==> src/rtl/bus_pkg.sv <==
// Shared select-code definitions for the bus source multiplexer.
// Codes above ACC_SEL are idle: no source is driven onto the bus.
package bus_pkg;

    typedef logic [3:0] sel_t;

    localparam sel_t DATAMEM_SEL = 4'd0;
    localparam sel_t R_SEL       = 4'd1;
    localparam sel_t IR_SEL      = 4'd2;
    localparam sel_t RL_SEL      = 4'd3;
    localparam sel_t RC_SEL      = 4'd4;
    localparam sel_t RP_SEL      = 4'd5;
    localparam sel_t RQ_SEL      = 4'd6;
    localparam sel_t R1_SEL      = 4'd7;
    localparam sel_t ACC_SEL     = 4'd8;

endpackage

==> src/rtl/bus_src_mux.sv <==
// Combinational source decode for the bus: picks the next bus value and its valid flag.
// IR is zero-extended into the upper bits; INS_WIDTH must not exceed MEM_WIDTH.
module bus_src_mux
    import bus_pkg::*;
#(
    parameter int MEM_WIDTH = 12,
    parameter int INS_WIDTH = 8
) (
    input  sel_t                 selectIn,
    input  logic [MEM_WIDTH-1:0] DataMem,
    input  logic [MEM_WIDTH-1:0] R,
    input  logic [INS_WIDTH-1:0] IR,
    input  logic [MEM_WIDTH-1:0] RL,
    input  logic [MEM_WIDTH-1:0] RC,
    input  logic [MEM_WIDTH-1:0] RP,
    input  logic [MEM_WIDTH-1:0] RQ,
    input  logic [MEM_WIDTH-1:0] R1,
    input  logic [MEM_WIDTH-1:0] ACC,
    output logic [MEM_WIDTH-1:0] o_next,
    output logic                 o_valid
);

    logic [MEM_WIDTH-1:0] w_irExt;

    assign w_irExt = MEM_WIDTH'(IR);

    // Unknown or out-of-range codes fall through to the idle default.
    always_comb begin
        o_next  = '0;
        o_valid = 1'b1;
        case (selectIn)
            DATAMEM_SEL: o_next = DataMem;
            R_SEL:       o_next = R;
            IR_SEL:      o_next = w_irExt;
            RL_SEL:      o_next = RL;
            RC_SEL:      o_next = RC;
            RP_SEL:      o_next = RP;
            RQ_SEL:      o_next = RQ;
            R1_SEL:      o_next = R1;
            ACC_SEL:     o_next = ACC;
            default: begin
                o_next  = '0;
                o_valid = 1'b0;
            end
        endcase
    end

endmodule

==> src/rtl/bus.sv <==
// Registered system bus: one-cycle latency from select/source sampling to busOut.
// Define BUS_IDLE_HOLD_EN to keep the last bus value on idle codes instead of zero.
module bus
    import bus_pkg::*;
#(
    parameter int MEM_WIDTH = 12,
    parameter int INS_WIDTH = 8
) (
    input  logic                 clk,
    input  logic                 rst_n,
    input  logic [3:0]           selectIn,
    input  logic [MEM_WIDTH-1:0] DataMem,
    input  logic [MEM_WIDTH-1:0] R,
    input  logic [INS_WIDTH-1:0] IR,
    input  logic [MEM_WIDTH-1:0] RL,
    input  logic [MEM_WIDTH-1:0] RC,
    input  logic [MEM_WIDTH-1:0] RP,
    input  logic [MEM_WIDTH-1:0] RQ,
    input  logic [MEM_WIDTH-1:0] R1,
    input  logic [MEM_WIDTH-1:0] ACC,
    output logic [MEM_WIDTH-1:0] busOut,
    output logic                 busValid
);

    logic [MEM_WIDTH-1:0] w_next;
    logic                 w_valid;
    logic [MEM_WIDTH-1:0] r_busOut;
    logic                 r_busValid;

    bus_src_mux #(
        .MEM_WIDTH(MEM_WIDTH),
        .INS_WIDTH(INS_WIDTH)
    ) u_srcMux (
        .selectIn(selectIn),
        .DataMem (DataMem),
        .R       (R),
        .IR      (IR),
        .RL      (RL),
        .RC      (RC),
        .RP      (RP),
        .RQ      (RQ),
        .R1      (R1),
        .ACC     (ACC),
        .o_next  (w_next),
        .o_valid (w_valid)
    );

    always_ff @(posedge clk) begin
        if (!rst_n) begin
            r_busOut   <= '0;
            r_busValid <= 1'b0;
        end else begin
            r_busValid <= w_valid;
`ifdef BUS_IDLE_HOLD_EN
            if (w_valid) begin
                r_busOut <= w_next;
            end
`else
            r_busOut <= w_next;
`endif
        end
    end

    assign busOut   = r_busOut;
    assign busValid = r_busValid;

endmodule

==> config.mk <==
export PLATFORM = ihp-sg13g2
export DESIGN_NAME = bus
export DESIGN_NICKNAME = d
export VERILOG_FILES = /design/src/rtl/bus_pkg.sv /design/src/rtl/bus_src_mux.sv /design/src/rtl/bus.sv
export SDC_FILE = /design/constraint.sdc
export NUM_CORES = 1
export LEC_CHECK = 0
export BUFFER_PORTS_ARGS = -buffer_cell sg13g2_buf_2
export CAP_MARGIN = 20
export CORE_MARGIN = 20
export CORE_UTILIZATION = 48
export DETAILED_ROUTE_END_ITERATION = 16
export GPL_TIMING_DRIVEN = 1
export PLACE_DENSITY = 0.88
export RECOVER_POWER = 25
export SLEW_MARGIN = 20
export SYNTH_ARGS = -nofsm -noshare
export SYNTH_HDL_FRONTEND = slang
export SYNTH_SLANG_ARGS = --single-unit
==> constraint.sdc <==
create_clock -name clk -period 1.3 [get_ports clk]
set_input_delay 0.065 -clock clk [delete_from_list [all_inputs] [get_ports clk]]
set_output_delay 0.065 -clock clk [all_outputs]
set_load 0.03 [all_outputs]
## Word-level counts from Yosys, hierarchy flattened

Index checks and enable logic that the tools add are counted.
W data, S select, Z words.

- Bits in registers: 13
- Latch bits: 0
- Bits in writable memories: 0
- ROM bits: 0
- Bits of input ports: 110
- Output and inout bits: 13
- Memories: 0

- $add $sub $neg: 0
- $mul: 0
- Divide/modulo/power cells: 0
- $lt $le $gt $ge: 0
- Equal/unequal tests: 8
- Shift operators: 0
- Muxes and demuxes: 2
- Bitwise logic cells: 0
- Reductions and logical operators: 2

Operator list:

| kind | count |
|---|---|
| $pmux W12 S9 | 1 |
| $eq A4 B3 Y1 const B | 4 |
| $reduce_or A9 Y1 | 1 |
| $eq A4 B2 Y1 const B | 2 |
| $eq A4 B1 Y1 const B | 1 |
| $eq A4 B4 Y1 const B | 1 |
| $logic_not A4 Y1 | 1 |
| $mux W1 | 1 |

## Logic depth before layout (Yosys ltp)

Gate-level depths: netlist (run 1).

- Depth after elaboration: 3
- Depth in mapped cells: 7
- Depth with buffers taken out: 4

## By module

A second synthesis (run 1) with hierarchy kept.

- Cell total of the unflattened synthesis: 173
- Area total of the unflattened synthesis: 2606.7 um^2

Modules (own cells, without submodules):

| module | instances | cells each | area each (um^2) |
|---|---|---|---|
| bus_src_mux | 1 | 145 | 1821.1 |
| bus | 1 | 28 | 785.6 |

## Worst setup path before layout (run 1)

Ideal clock, no wire load.

- Path kind: input-to-reg
- From: in selectIn[0]
- To: reg r_busOut[2], in the netlist busOut[2]
- Arrival time: 0.633 ns
- Data required time: 1.175 ns
- Slack: 0.542 ns
- Cell stages on the path: 5
- Buffers on the path: 2
- Path through: buf_8 buf_4 mux2_1 a221oi_1 a21oi_2

- Word-level cells in the longest chain between the ends: 2
- Elaborated cells on any way between the ends: 10
- Classes of those cells: eq/ne: 8; mux: 1; reduce/logical: 1

RTL lines:

| what | RTL line | RTL |
|---|---|---|
| start: declaration | bus.sv:11 | `input logic [3:0] selectIn,` |
| $eq A4 B4 Y1, or another cell as far along | bus_src_mux.sv:31 | `case (selectIn)` |
| $pmux W12 S9 (*) | bus_src_mux.sv:31 |  |
| end signal: assignment | bus.sv:59 | `r_busOut <= w_next;` |
| end: declaration | bus.sv:27 | `logic [MEM_WIDTH-1:0] r_busOut;` |

Mark *: on every way between the ends. The rest lies on a longest branch, timed or not.
A chain may end at the register's enable or synchronous reset.

## Worst setup path after layout (run 1)

- From: in selectIn[0]
- To: reg r_busOut[11], in the netlist busOut[11]

The elaborated chain is that of the path after synthesis.

==> flow_metrics.tcl, run 1 <==
set metrics [dict create \
    status "finished clean" \
    critPathKind "in2reg" \
    num_vias 1825 \
    drt-pass1-iter-count 4 \
    gr-usage-metal2_pct 23.1 \
    worstHoldStart "ACC[1]" \
    cts_buffers 3 \
    avgViaCountPerCell 5.38 \
    p_per_area_nw_per_um2 275 \
    clockPowerShare_pct 15.0 \
    grt_max_degree 9 \
    start_kind "primary input" \
    cts_tree "built" \
    routedWlPerCell_um 26.3 \
    initial_core_util_pct 51.4 \
    wirelength_um 8930 \
    die_h_um 116 \
    synthesis.instances 191 \
    p_sw_uw 238 \
    end_kind "flip-flop" \
    drv_fanout 0 \
    synth_area_leaders "dfrbpq_1, mux4_1, buf_8" \
    cts_buffer_depth 2 \
    min_to "busOut[1]$_SDFF_PN0_" \
    multi_input_area_um2 1770 \
    ys_seq_area_share_pct 22.8 \
    grt_use_metal4_pct 0 \
    whs_path_depth 3 \
    drtAntennaViolNets 0 \
    finalMaxSlewViolations 0 \
    die_area_um2 13500 \
    route.detailed.drc 0 \
    port_buffers 122 \
    cts_resized 0 \
    finalSetupTns_ns 0 \
    cts_hold_buf 0 \
    ff_latch_area_um2 637 \
    gp_congestion 0.616 \
    syn_area_per_cell_um2 14.7 \
    fillers 295 \
    cts_sinks 13 \
    yosys.cell_types.count 30 \
    max-cap-violations 0 \
    p_int_uw 839 \
    die_x_um 116 \
    routed-wl-metal4_um 119 \
    grt-ovfl-total 0 \
    grt_pass1_vias 1931 \
    wl_metal2_um 5040 \
    timing.final.crit_share_pct 73.9 \
    worst_pin_slew_ns 0.404 \
    required_ns 1.35 \
    rows 19 \
    n_tap_cell 0 \
    comb_power_share_pct 32.6 \
    drtIter0Drc 114 \
    power_leakage_nw 118 \
    min_period_ns 0.960 \
    yosys.area.top_type "dfrbpq_1" \
    rsz0062_at_grt "no" \
    netlist_area_um2 2800 \
    cts_setup_buffers 0 \
    nets 450 \
    seqPwrFrac_pct 52.4 \
    io_pins 123 \
    max_freq_mhz 1040 \
    antenna_cells 0 \
    place_area_um2 3880 \
    dp_hpwl_um 8170 \
    ys_warn_count 1 \
    vdd_drop_max_uv 2250 \
    netlist.area_leader.share_pct 22.8 \
    grt_pass1_wl_um 13200 \
    antenna_found_initial 0 \
    use_metal3_pct 13.2 \
    synth-seq-cells 13 \
    grt_busiest_layer "Metal2" \
    p_sw_share_pct 22.1 \
    wl_metal3_um 3770 \
    hold_viol_final 0 \
    coreArea_um2 5450 \
    root_buffer "buf_4" \
    critPathMaxFanout 8 \
    hold_class "in2reg" \
    worstPathArrival_ns 1.01 \
    clk_pin_slew_ns 0.04 \
    syn_to_final_growth_pct 40.0 \
    cts_htree_levels 1 \
    setup_viol 0 \
    drive_above_1_share_pct 40.1 \
    relSlewSlack_pct 83.9 \
    grt.total_usage_pct 8.75 \
    fin_area_um2 3920 \
]
[placed cells by master, fill, tap and decap left out, types with 6 or more instances in the layout]
| master | Yosys | layout |
|---|---|---|
| tiehi | 1 | 13 |
| nor2b_1 | 11 | 11 |
| mux4_1 | 6 | 6 |
| a21oi_2 | 8 | 8 |
| o21ai_1 | 11 | 11 |
| a221oi_1 | 9 | 9 |
| nand2b_1 | 9 | 9 |
| buf_1 | 0 | 31 |
| nand2_1 | 12 | 12 |
| a21oi_1 | 13 | 13 |
| mux2_1 | 9 | 9 |
| nand3b_1 | 11 | 11 |
| inv_1 | 10 | 11 |
| dfrbpq_1 | 13 | 13 |
| a22oi_1 | 9 | 9 |
| and2_1 | 9 | 9 |
| buf_2 | 2 | 117 |
| nand3_1 | 7 | 7 |
[worst max path at each step]
stage	startpoint	end	slack, ns	depth (start not counted)
3_3_place_gp	selectIn[1]	busOut[2]$_SDFF_PN0_	0.24	7
4_1_cts	selectIn[0]	busOut[11]$_SDFF_PN0_	0.36	8
5_1_grt	selectIn[0]	busOut[11]$_SDFF_PN0_	0.24	8
2_1_floorplan	selectIn[0]	busOut[2]$_SDFF_PN0_	0.54	5
3_5_place_dp	selectIn[0]	busOut[11]$_SDFF_PN0_	0.19	8
6_report	selectIn[0]	busOut[11]$_SDFF_PN0_	0.34	8
[logic make-up (layout without fill, tap and decap cells)]
group / Yosys count / count (layout) / share of synthesized area [%]
other: 1 / 13 / 0.259
multiplexers: 15 / 15 / 14.0
buffers and inverters: 29 / 165 / 13.8
flip-flops: 13 / 13 / 22.8
AO/OA/AOI/OAI: 55 / 55 / 22.3
AND/OR/NAND/NOR: 78 / 78 / 26.8
[through the flow]
step	total power [mW]	util [%]	instances	hold slack, ns	setup WS, ns
floorplan	0.788	-	203	0.212	0.542
global placement	0.914	71.3	335	0.293	0.244
detailed placement	0.922	71.3	335	0.294	0.191
CTS	1.08	72.2	339	0.117	0.358
global route	1.12	72.0	339	0.124	0.243
finish	1.08	72.0	339	0.124	0.340
[area by class of cell]
cell class	instances	share of cell area [%]
sequential	13	16.3
tie	13	2.41
inverter	12	1.76
clock buffer	3	1.11
multi-input combinational	148	45.1
clock inverter	1	0.139
timing repair buffer	149	33.2
[metal layers]
| layer | share of wire [%] | up-vias |
|---|---|---|
| Metal4 | 1.3 | 0 |
| Metal5 | 0 | - |
| Metal3 | 42 | 26 |
| Metal2 | 56 | 811 |
| Metal1 | - | 988 |
[power by group through the flow]
stage	clock network (mW)	logic [mW]	registers, mW
final	0.162	0.351	0.565
after global routing	0.177	0.378	0.565
after CTS	0.165	0.351	0.565
after detailed placement	0	0.350	0.572
after global placement	0	0.343	0.571
after floorplan	0	0.199	0.589
[state kept, by name (all words and copies together), names as in the netlist]
signal,cells
busOut,12
busValid,1
[synth_stat cells]
cell type,number
a22oi_1,9
nand2_1,12
nor4_1,1
buf_4,6
nor2_1,5
nor3_2,2
nor2b_1,11
or2_2,1
nand3b_1,11
inv_1,10
nor2_2,2
o21ai_1,11
buf_8,9
a21oi_1,13
and3_1,3
inv_2,2
nand4_1,1
or2_1,1
nand2b_1,9
tiehi,1
nand3_1,7
a221oi_1,9
and2_1,9
nor3_1,3
mux2_1,9
a21oi_2,8
a21o_1,5
buf_2,2
mux4_1,6
dfrbpq_1,13
[worst max-delay path, cell delays in order]
cell and delay, ns:
buf_2 0.07, buf_2 0.14, buf_1 0.18, buf_1 0.13, nand2b_1 0.09, nand3_1 0.08
a221oi_1 0.16, a21oi_1 0.09
Note: power is estimated with default switching activity, not from simulation.
==> run 2: changes to the inputs <==
--- a/config.mk
+++ b/config.mk
@@ -5,13 +5,14 @@
 export SDC_FILE = /design/constraint.sdc
 export NUM_CORES = 1
 export LEC_CHECK = 0
+export ABC_AREA = 1
 export BUFFER_PORTS_ARGS = -buffer_cell sg13g2_buf_2
 export CAP_MARGIN = 20
 export CORE_MARGIN = 20
-export CORE_UTILIZATION = 48
+export CORE_UTILIZATION = 43
 export DETAILED_ROUTE_END_ITERATION = 16
 export GPL_TIMING_DRIVEN = 1
-export PLACE_DENSITY = 0.88
+export PLACE_DENSITY = 0.82
 export RECOVER_POWER = 25
 export SLEW_MARGIN = 20
 export SYNTH_ARGS = -nofsm -noshare
==> constraint.sdc (replaced) <==
create_clock -name clk -period 1 [get_ports clk]
set_input_delay 0.05 -clock clk [delete_from_list [all_inputs] [get_ports clk]]
set_output_delay 0.05 -clock clk [all_outputs]
set_load 0.03 [all_outputs]
==> run 2 against run 1 <==
Net effect: hold slack lost 0.071 ns; sequential share of layout area grew 0.34 points; synthesized area shrank 7.9%; first-iteration DRC count shrank 6.1%; global-route usage is essentially flat; sequential power grew 30%; core utilization shrank 2.3 points; clock power grew 49%; highest routed layer unchanged.
==> flow_metrics.tcl, run 2 <==
set metrics [dict create \
    drtIter0Drc 107 \
    seqPwrFrac_pct 54.0 \
    grt_max_degree 9 \
    drtAntennaViolNets 0 \
    p_sw_uw 315 \
    crit_chain "buf_2 -> nand2_1 -> nor2_2 -> a21oi_1 -> nor2b_1 -> nor2_1" \
    routed-wl-metal4_um 202 \
    setup_viol 0 \
    die_h_um 117 \
    placed_cells 377 \
    netlist.area_leader.share_pct 24.7 \
    fillers 333 \
    rows 19 \
    grt_pass1_vias 1868 \
    antenna_cells 0 \
    required_ns 1.06 \
    cts_buffers 3 \
    fin_area_um2 3840 \
    wl_metal3_um 4120 \
    cts_htree_levels 1 \
    grt_pass1_wl_um 13200 \
    cts_resized 0 \
    critPathKind "in2reg" \
    yosys.cell_types.count 19 \
    layout.cells.non_filler 381 \
    cts_setup_buffers 0 \
    layout_commonest_cell "buf_2" \
    cts_tree "built" \
    die_area_um2 13800 \
    cts_hold_buf 0 \
    grt.total_usage_pct 8.72 \
    syn_area_per_cell_um2 11.2 \
    yosysMostFrequentCell "nand3_1" \
    antenna_found_initial 0 \
    ys_seq_area_share_pct 24.7 \
    synth_area_leaders "dfrbpq_1, nand3_1, nor2b_1" \
    nets 492 \
    cp.depth 6 \
    netlist_area_um2 2580 \
    port_buffers 122 \
    cp_slowest_cell "nor2_2" \
    root_buffer "buf_4" \
    max-cap-violations 0 \
    p_per_area_nw_per_um2 353 \
    relSlewSlack_pct 89.6 \
    crit_family "simple AND/OR/NAND/NOR gates" \
    gp_congestion 0.582 \
    drive_above_1_share_pct 37.5 \
    critPathBufInv 1 \
    finalSetupTns_ns 0 \
    vdd_drop_max_uv 2060 \
    yosys.area.top_type "dfrbpq_1" \
    timing.final.crit_share_pct 78.5 \
    worst_pin_slew_ns 0.260 \
    clk_pin_slew_ns 0.05 \
    wl_metal2_um 4810 \
    die_x_um 117 \
    cts_buffer_depth 2 \
    worstPathArrival_ns 0.85 \
    ys_dominant_reg_cell "dfrbpq_1" \
    power_leakage_nw 120 \
    rsz0062_at_grt "no" \
    critPathMaxFanout 8 \
    largest_reg_flops 12 \
    num_vias 1969 \
    initial_core_util_pct 46.7 \
    place_area_um2 3800 \
    ys_warn_count 1 \
    crit_start "selectIn[1]" \
    avgViaCountPerCell 5.17 \
    clockPowerShare_pct 17.8 \
    cts_sinks 13 \
    hold_viol_final 0 \
    status "finished clean" \
    drt-pass1-iter-count 4 \
    finalPower_mw 1.36 \
    synth_common_cells "nand3_1, nand2_1, nor2b_1, inv_1, nor3_1" \
    synthesis.instances 230 \
    finish.utilization_pct 69.6 \
    hold_class "in2reg" \
    highest_layer "Metal4" \
    final_cell_mix "buf_2, nand3_1, nand2_1" \
    start_kind "primary input" \
    min_period_ns 0.785 \
    p_sw_share_pct 23.2 \
    end_kind "flip-flop" \
    coreArea_um2 5520 \
    routedWlPerCell_um 24.0 \
    comb_power_share_pct 28.2 \
    n_tap_cell 0 \
    drv_fanout 0 \
    synth-seq-cells 13 \
    syn_to_final_growth_pct 48.9 \
    finalMaxSlewViolations 0 \
    max_stage_delay_ns 0.26 \
    dp_hpwl_um 7970 \
    grt-ovfl-total 0 \
    wirelength_um 9140 \
    p_int_mw 1.04 \
    route.detailed.drc 0 \
    max_freq_mhz 1270 \
    io_pins 123 \
    crit_end "busOut[8]$_SDFF_PN0_" \
]
-- run 2: worst min-delay path by stage --
stage                startpoint                  end  slack (ns)  depth (start not counted)
finish                    rst_n  busValid$_SDFF_PN0_        0.05                          3
detailed placement        rst_n  busValid$_SDFF_PN0_        0.24                          3
global route              rst_n  busValid$_SDFF_PN0_        0.05                          3
floorplan           selectIn[3]  busValid$_SDFF_PN0_        0.16                          1
CTS                       rst_n  busValid$_SDFF_PN0_        0.05                          3
global placement          rst_n  busValid$_SDFF_PN0_        0.25                          3
-- run 2: routing by layer --
metal / up-vias / track usage, %
Metal5: - / 0
Metal2: 872 / 22.0
Metal4: 0 / 0
Metal1: 1065 / -
Metal3: 32 / 13.9
-- run 2: power by group through the flow --
stage	registers [mW]	clock network [mW]	logic (mW)
after CTS	0.733	0.242	0.381
after detailed placement	0.744	0	0.379
after global routing	0.732	0.263	0.412
after floorplan	0.766	0	0.161
after global placement	0.743	0	0.375
final	0.733	0.241	0.382
-- run 2: final cells by class --
type | count | area [um^2] | share of cell area (%)
clock buffer | 3 | 43.5 | 1.13
timing repair buffer | 147 | 1320 | 34.5
inverter | 20 | 120 | 3.12
multi-input combinational | 184 | 1620 | 42.1
tie | 13 | 94.3 | 2.46
clock inverter | 1 | 5.44 | 0.142
sequential | 13 | 637 | 16.6
-- run 2: cell families after synthesis --
kind of cell	count (synthesis)	share of synthesized area (%)
simple gates	165	55.8
buf+inv	32	12.3
compound gates	19	6.90
flops	13	24.7
other cells	1	0.281
-- run 2: per-stage QoR --
step	setup slack, ns	hold WS, ns
finish	0.215	0.0538
global route	0.126	0.0543
CTS	0.222	0.0539
detailed placement	0.0317	0.245
global placement	0.0691	0.248
floorplan	0.346	0.160
==> run 3: changes to the inputs <==
==> constraint.sdc (replaced) <==
create_clock -name clk -period 0.8 [get_ports clk]
set_input_delay 0.04 -clock clk [delete_from_list [all_inputs] [get_ports clk]]
set_output_delay 0.04 -clock clk [all_outputs]
set_load 0.03 [all_outputs]
==> run 3 against run 2 <==
Net effect: flip-flop and latch count unchanged; routed wire length increased by 4.6%; core utilization increased by 4.7 points; largest cell class unchanged; count of clock-buffer cells in the layout unchanged; sequential power increased by 25%; die area unchanged; non-clock buffer count increased by 19; global-route usage increased by 0.60 points.
==> flow_metrics.tcl, run 3 (synthesis results as in run 2) <==
set metrics [dict create \
    max_freq_mhz 1340 \
    syn_to_final_growth_pct 59.0 \
    required_ns 0.86 \
    start_kind "primary input" \
    drv_fanout 0 \
    comb_power_share_pct 30.4 \
    max-cap-violations 0 \
    initial_core_util_pct 46.7 \
    layout_commonest_cell "buf_2" \
    power_leakage_nw 111 \
    clockPowerShare_pct 17.0 \
    port_buffers 122 \
    crit_chain "buf_2 -> nor2_2 -> nand3_1 -> buf_1 -> nor2b_1 -> nor3_1 -> a21oi_1" \
    cts_tree "built" \
    worstPathArrival_ns 0.80 \
    route.detailed.drc 0 \
    hold_viol_final 0 \
    finalSetupTns_ns 0 \
    hold_class "in2reg" \
    cts_resized 0 \
    wl_metal2_um 5270 \
    p_sw_uw 401 \
    coreArea_um2 5520 \
    largest_reg_flops 12 \
    rsz0062_at_grt "no" \
    io_pins 123 \
    vdd_drop_max_uv 3640 \
    wl_metal3_um 4090 \
    status "finished clean" \
    finalMaxSlewViolations 0 \
    final_cell_mix "buf_2, nand3_1, nand2_1" \
    rows 19 \
    n_tap_cell 0 \
    routedWlPerCell_um 23.9 \
    die_area_um2 13800 \
    multi_input_area_um2 1620 \
    nets 511 \
    min_period_ns 0.746 \
    seqPwrFrac_pct 52.6 \
    drtIter0Drc 73 \
    gp_congestion 0.569 \
    ff_latch_area_um2 637 \
    p_sw_share_pct 23.0 \
    cts_sinks 13 \
    clk_pin_slew_ns 0.05 \
    fillers 311 \
    relSlewSlack_pct 93.6 \
    cp_slowest_cell "buf_1" \
    timing.final.crit_share_pct 93.3 \
    max_stage_delay_ns 0.17 \
    p_int_mw 1.34 \
    cts_hold_buf 0 \
    cts_buffers 3 \
    avgViaCountPerCell 5.02 \
    drtAntennaViolNets 0 \
    fin_ws_ns 0.0539 \
    critPathMaxFanout 5 \
    cts_htree_levels 1 \
    drt-pass1-iter-count 4 \
    drive_above_1_share_pct 39.0 \
    root_buffer "buf_4" \
    die_x_um 117 \
    critPathKind "in2reg" \
    setup_viol 0 \
    num_vias 2009 \
    die_h_um 117 \
    antenna_found_initial 0 \
    grt_pass1_wl_um 14200 \
    cts_buffer_depth 2 \
    p_per_area_nw_per_um2 425 \
    grt_pass1_vias 2070 \
    grt.total_usage_pct 9.32 \
    antenna_cells 0 \
    end_kind "flip-flop" \
    routed-wl-metal4_um 198 \
    pre_cts_ws_ns -0.106 \
    cts_setup_buffers 0 \
    finalPower_mw 1.74 \
    grt-ovfl-total 0 \
    grt_max_degree 9 \
    worst_pin_slew_ns 0.160 \
    wirelength_um 9560 \
    dp_hpwl_um 8490 \
]
-- run 3: cell count changes in the layout (fill, tap and decap cells not counted) --
cell   before  now
buf_1      22   28
buf_2     123  128
buf_4       3    5
buf_8       2    8
-- run 3: worst max-delay path, delay by kind of cell --
family / cells / cell delay (ns)
AOI/OAI and AO/OA: 1 / 0.08
and+or+nand+nor: 4 / 0.43
buffers and inverters: 2 / 0.26
-- run 3: area by class of cell --
class / instances / share of cell area (%)
Clock buffer: 3 / 1.06
Clock inverter: 1 / 0.133
Inverter: 20 / 2.92
Multi-Input combinational cell: 184 / 39.4
Sequential cell: 13 / 15.5
Tie cell: 13 / 2.30
Timing Repair Buffer: 166 / 38.6
-- run 3: metrics by stage --
stage	hold WS, ns	utilization, %	std cells	area [um^2]
floorplan	0.150	-	242	2670
global placement	0.296	73.6	396	4060
detailed placement	0.298	73.6	396	4060
CTS	0.111	74.5	400	4110
global route	0.118	74.3	400	4100
finish	0.119	74.3	400	4100
-- run 3: per-layer routing --
layer	GRT usage, %	part of all wire [%]
Metal5	0	0
Metal2	24.2	55
Metal4	0	2.1
Metal3	14.3	43
-- run 3: worst paths after layout --
| check | slack, ns | cells past startpoint | to | startpoint |
|---|---|---|---|---|
| max | 0.05 | 7 | busOut[0]$_SDFF_PN0_ | selectIn[1] |
| min | 0.12 | 4 | busValid$_SDFF_PN0_ | rst_n |
-- run 3: power groups by stage --
stage	Clock [mW]	Combinational [mW]	Sequential [mW]
4_1_cts	0.304	0.531	0.916
3_3_place_gp	0	0.516	0.929
6_report	0.296	0.530	0.916
3_5_place_dp	0	0.528	0.930
2_1_floorplan	0	0.201	0.958
5_1_grt	0.326	0.573	0.915
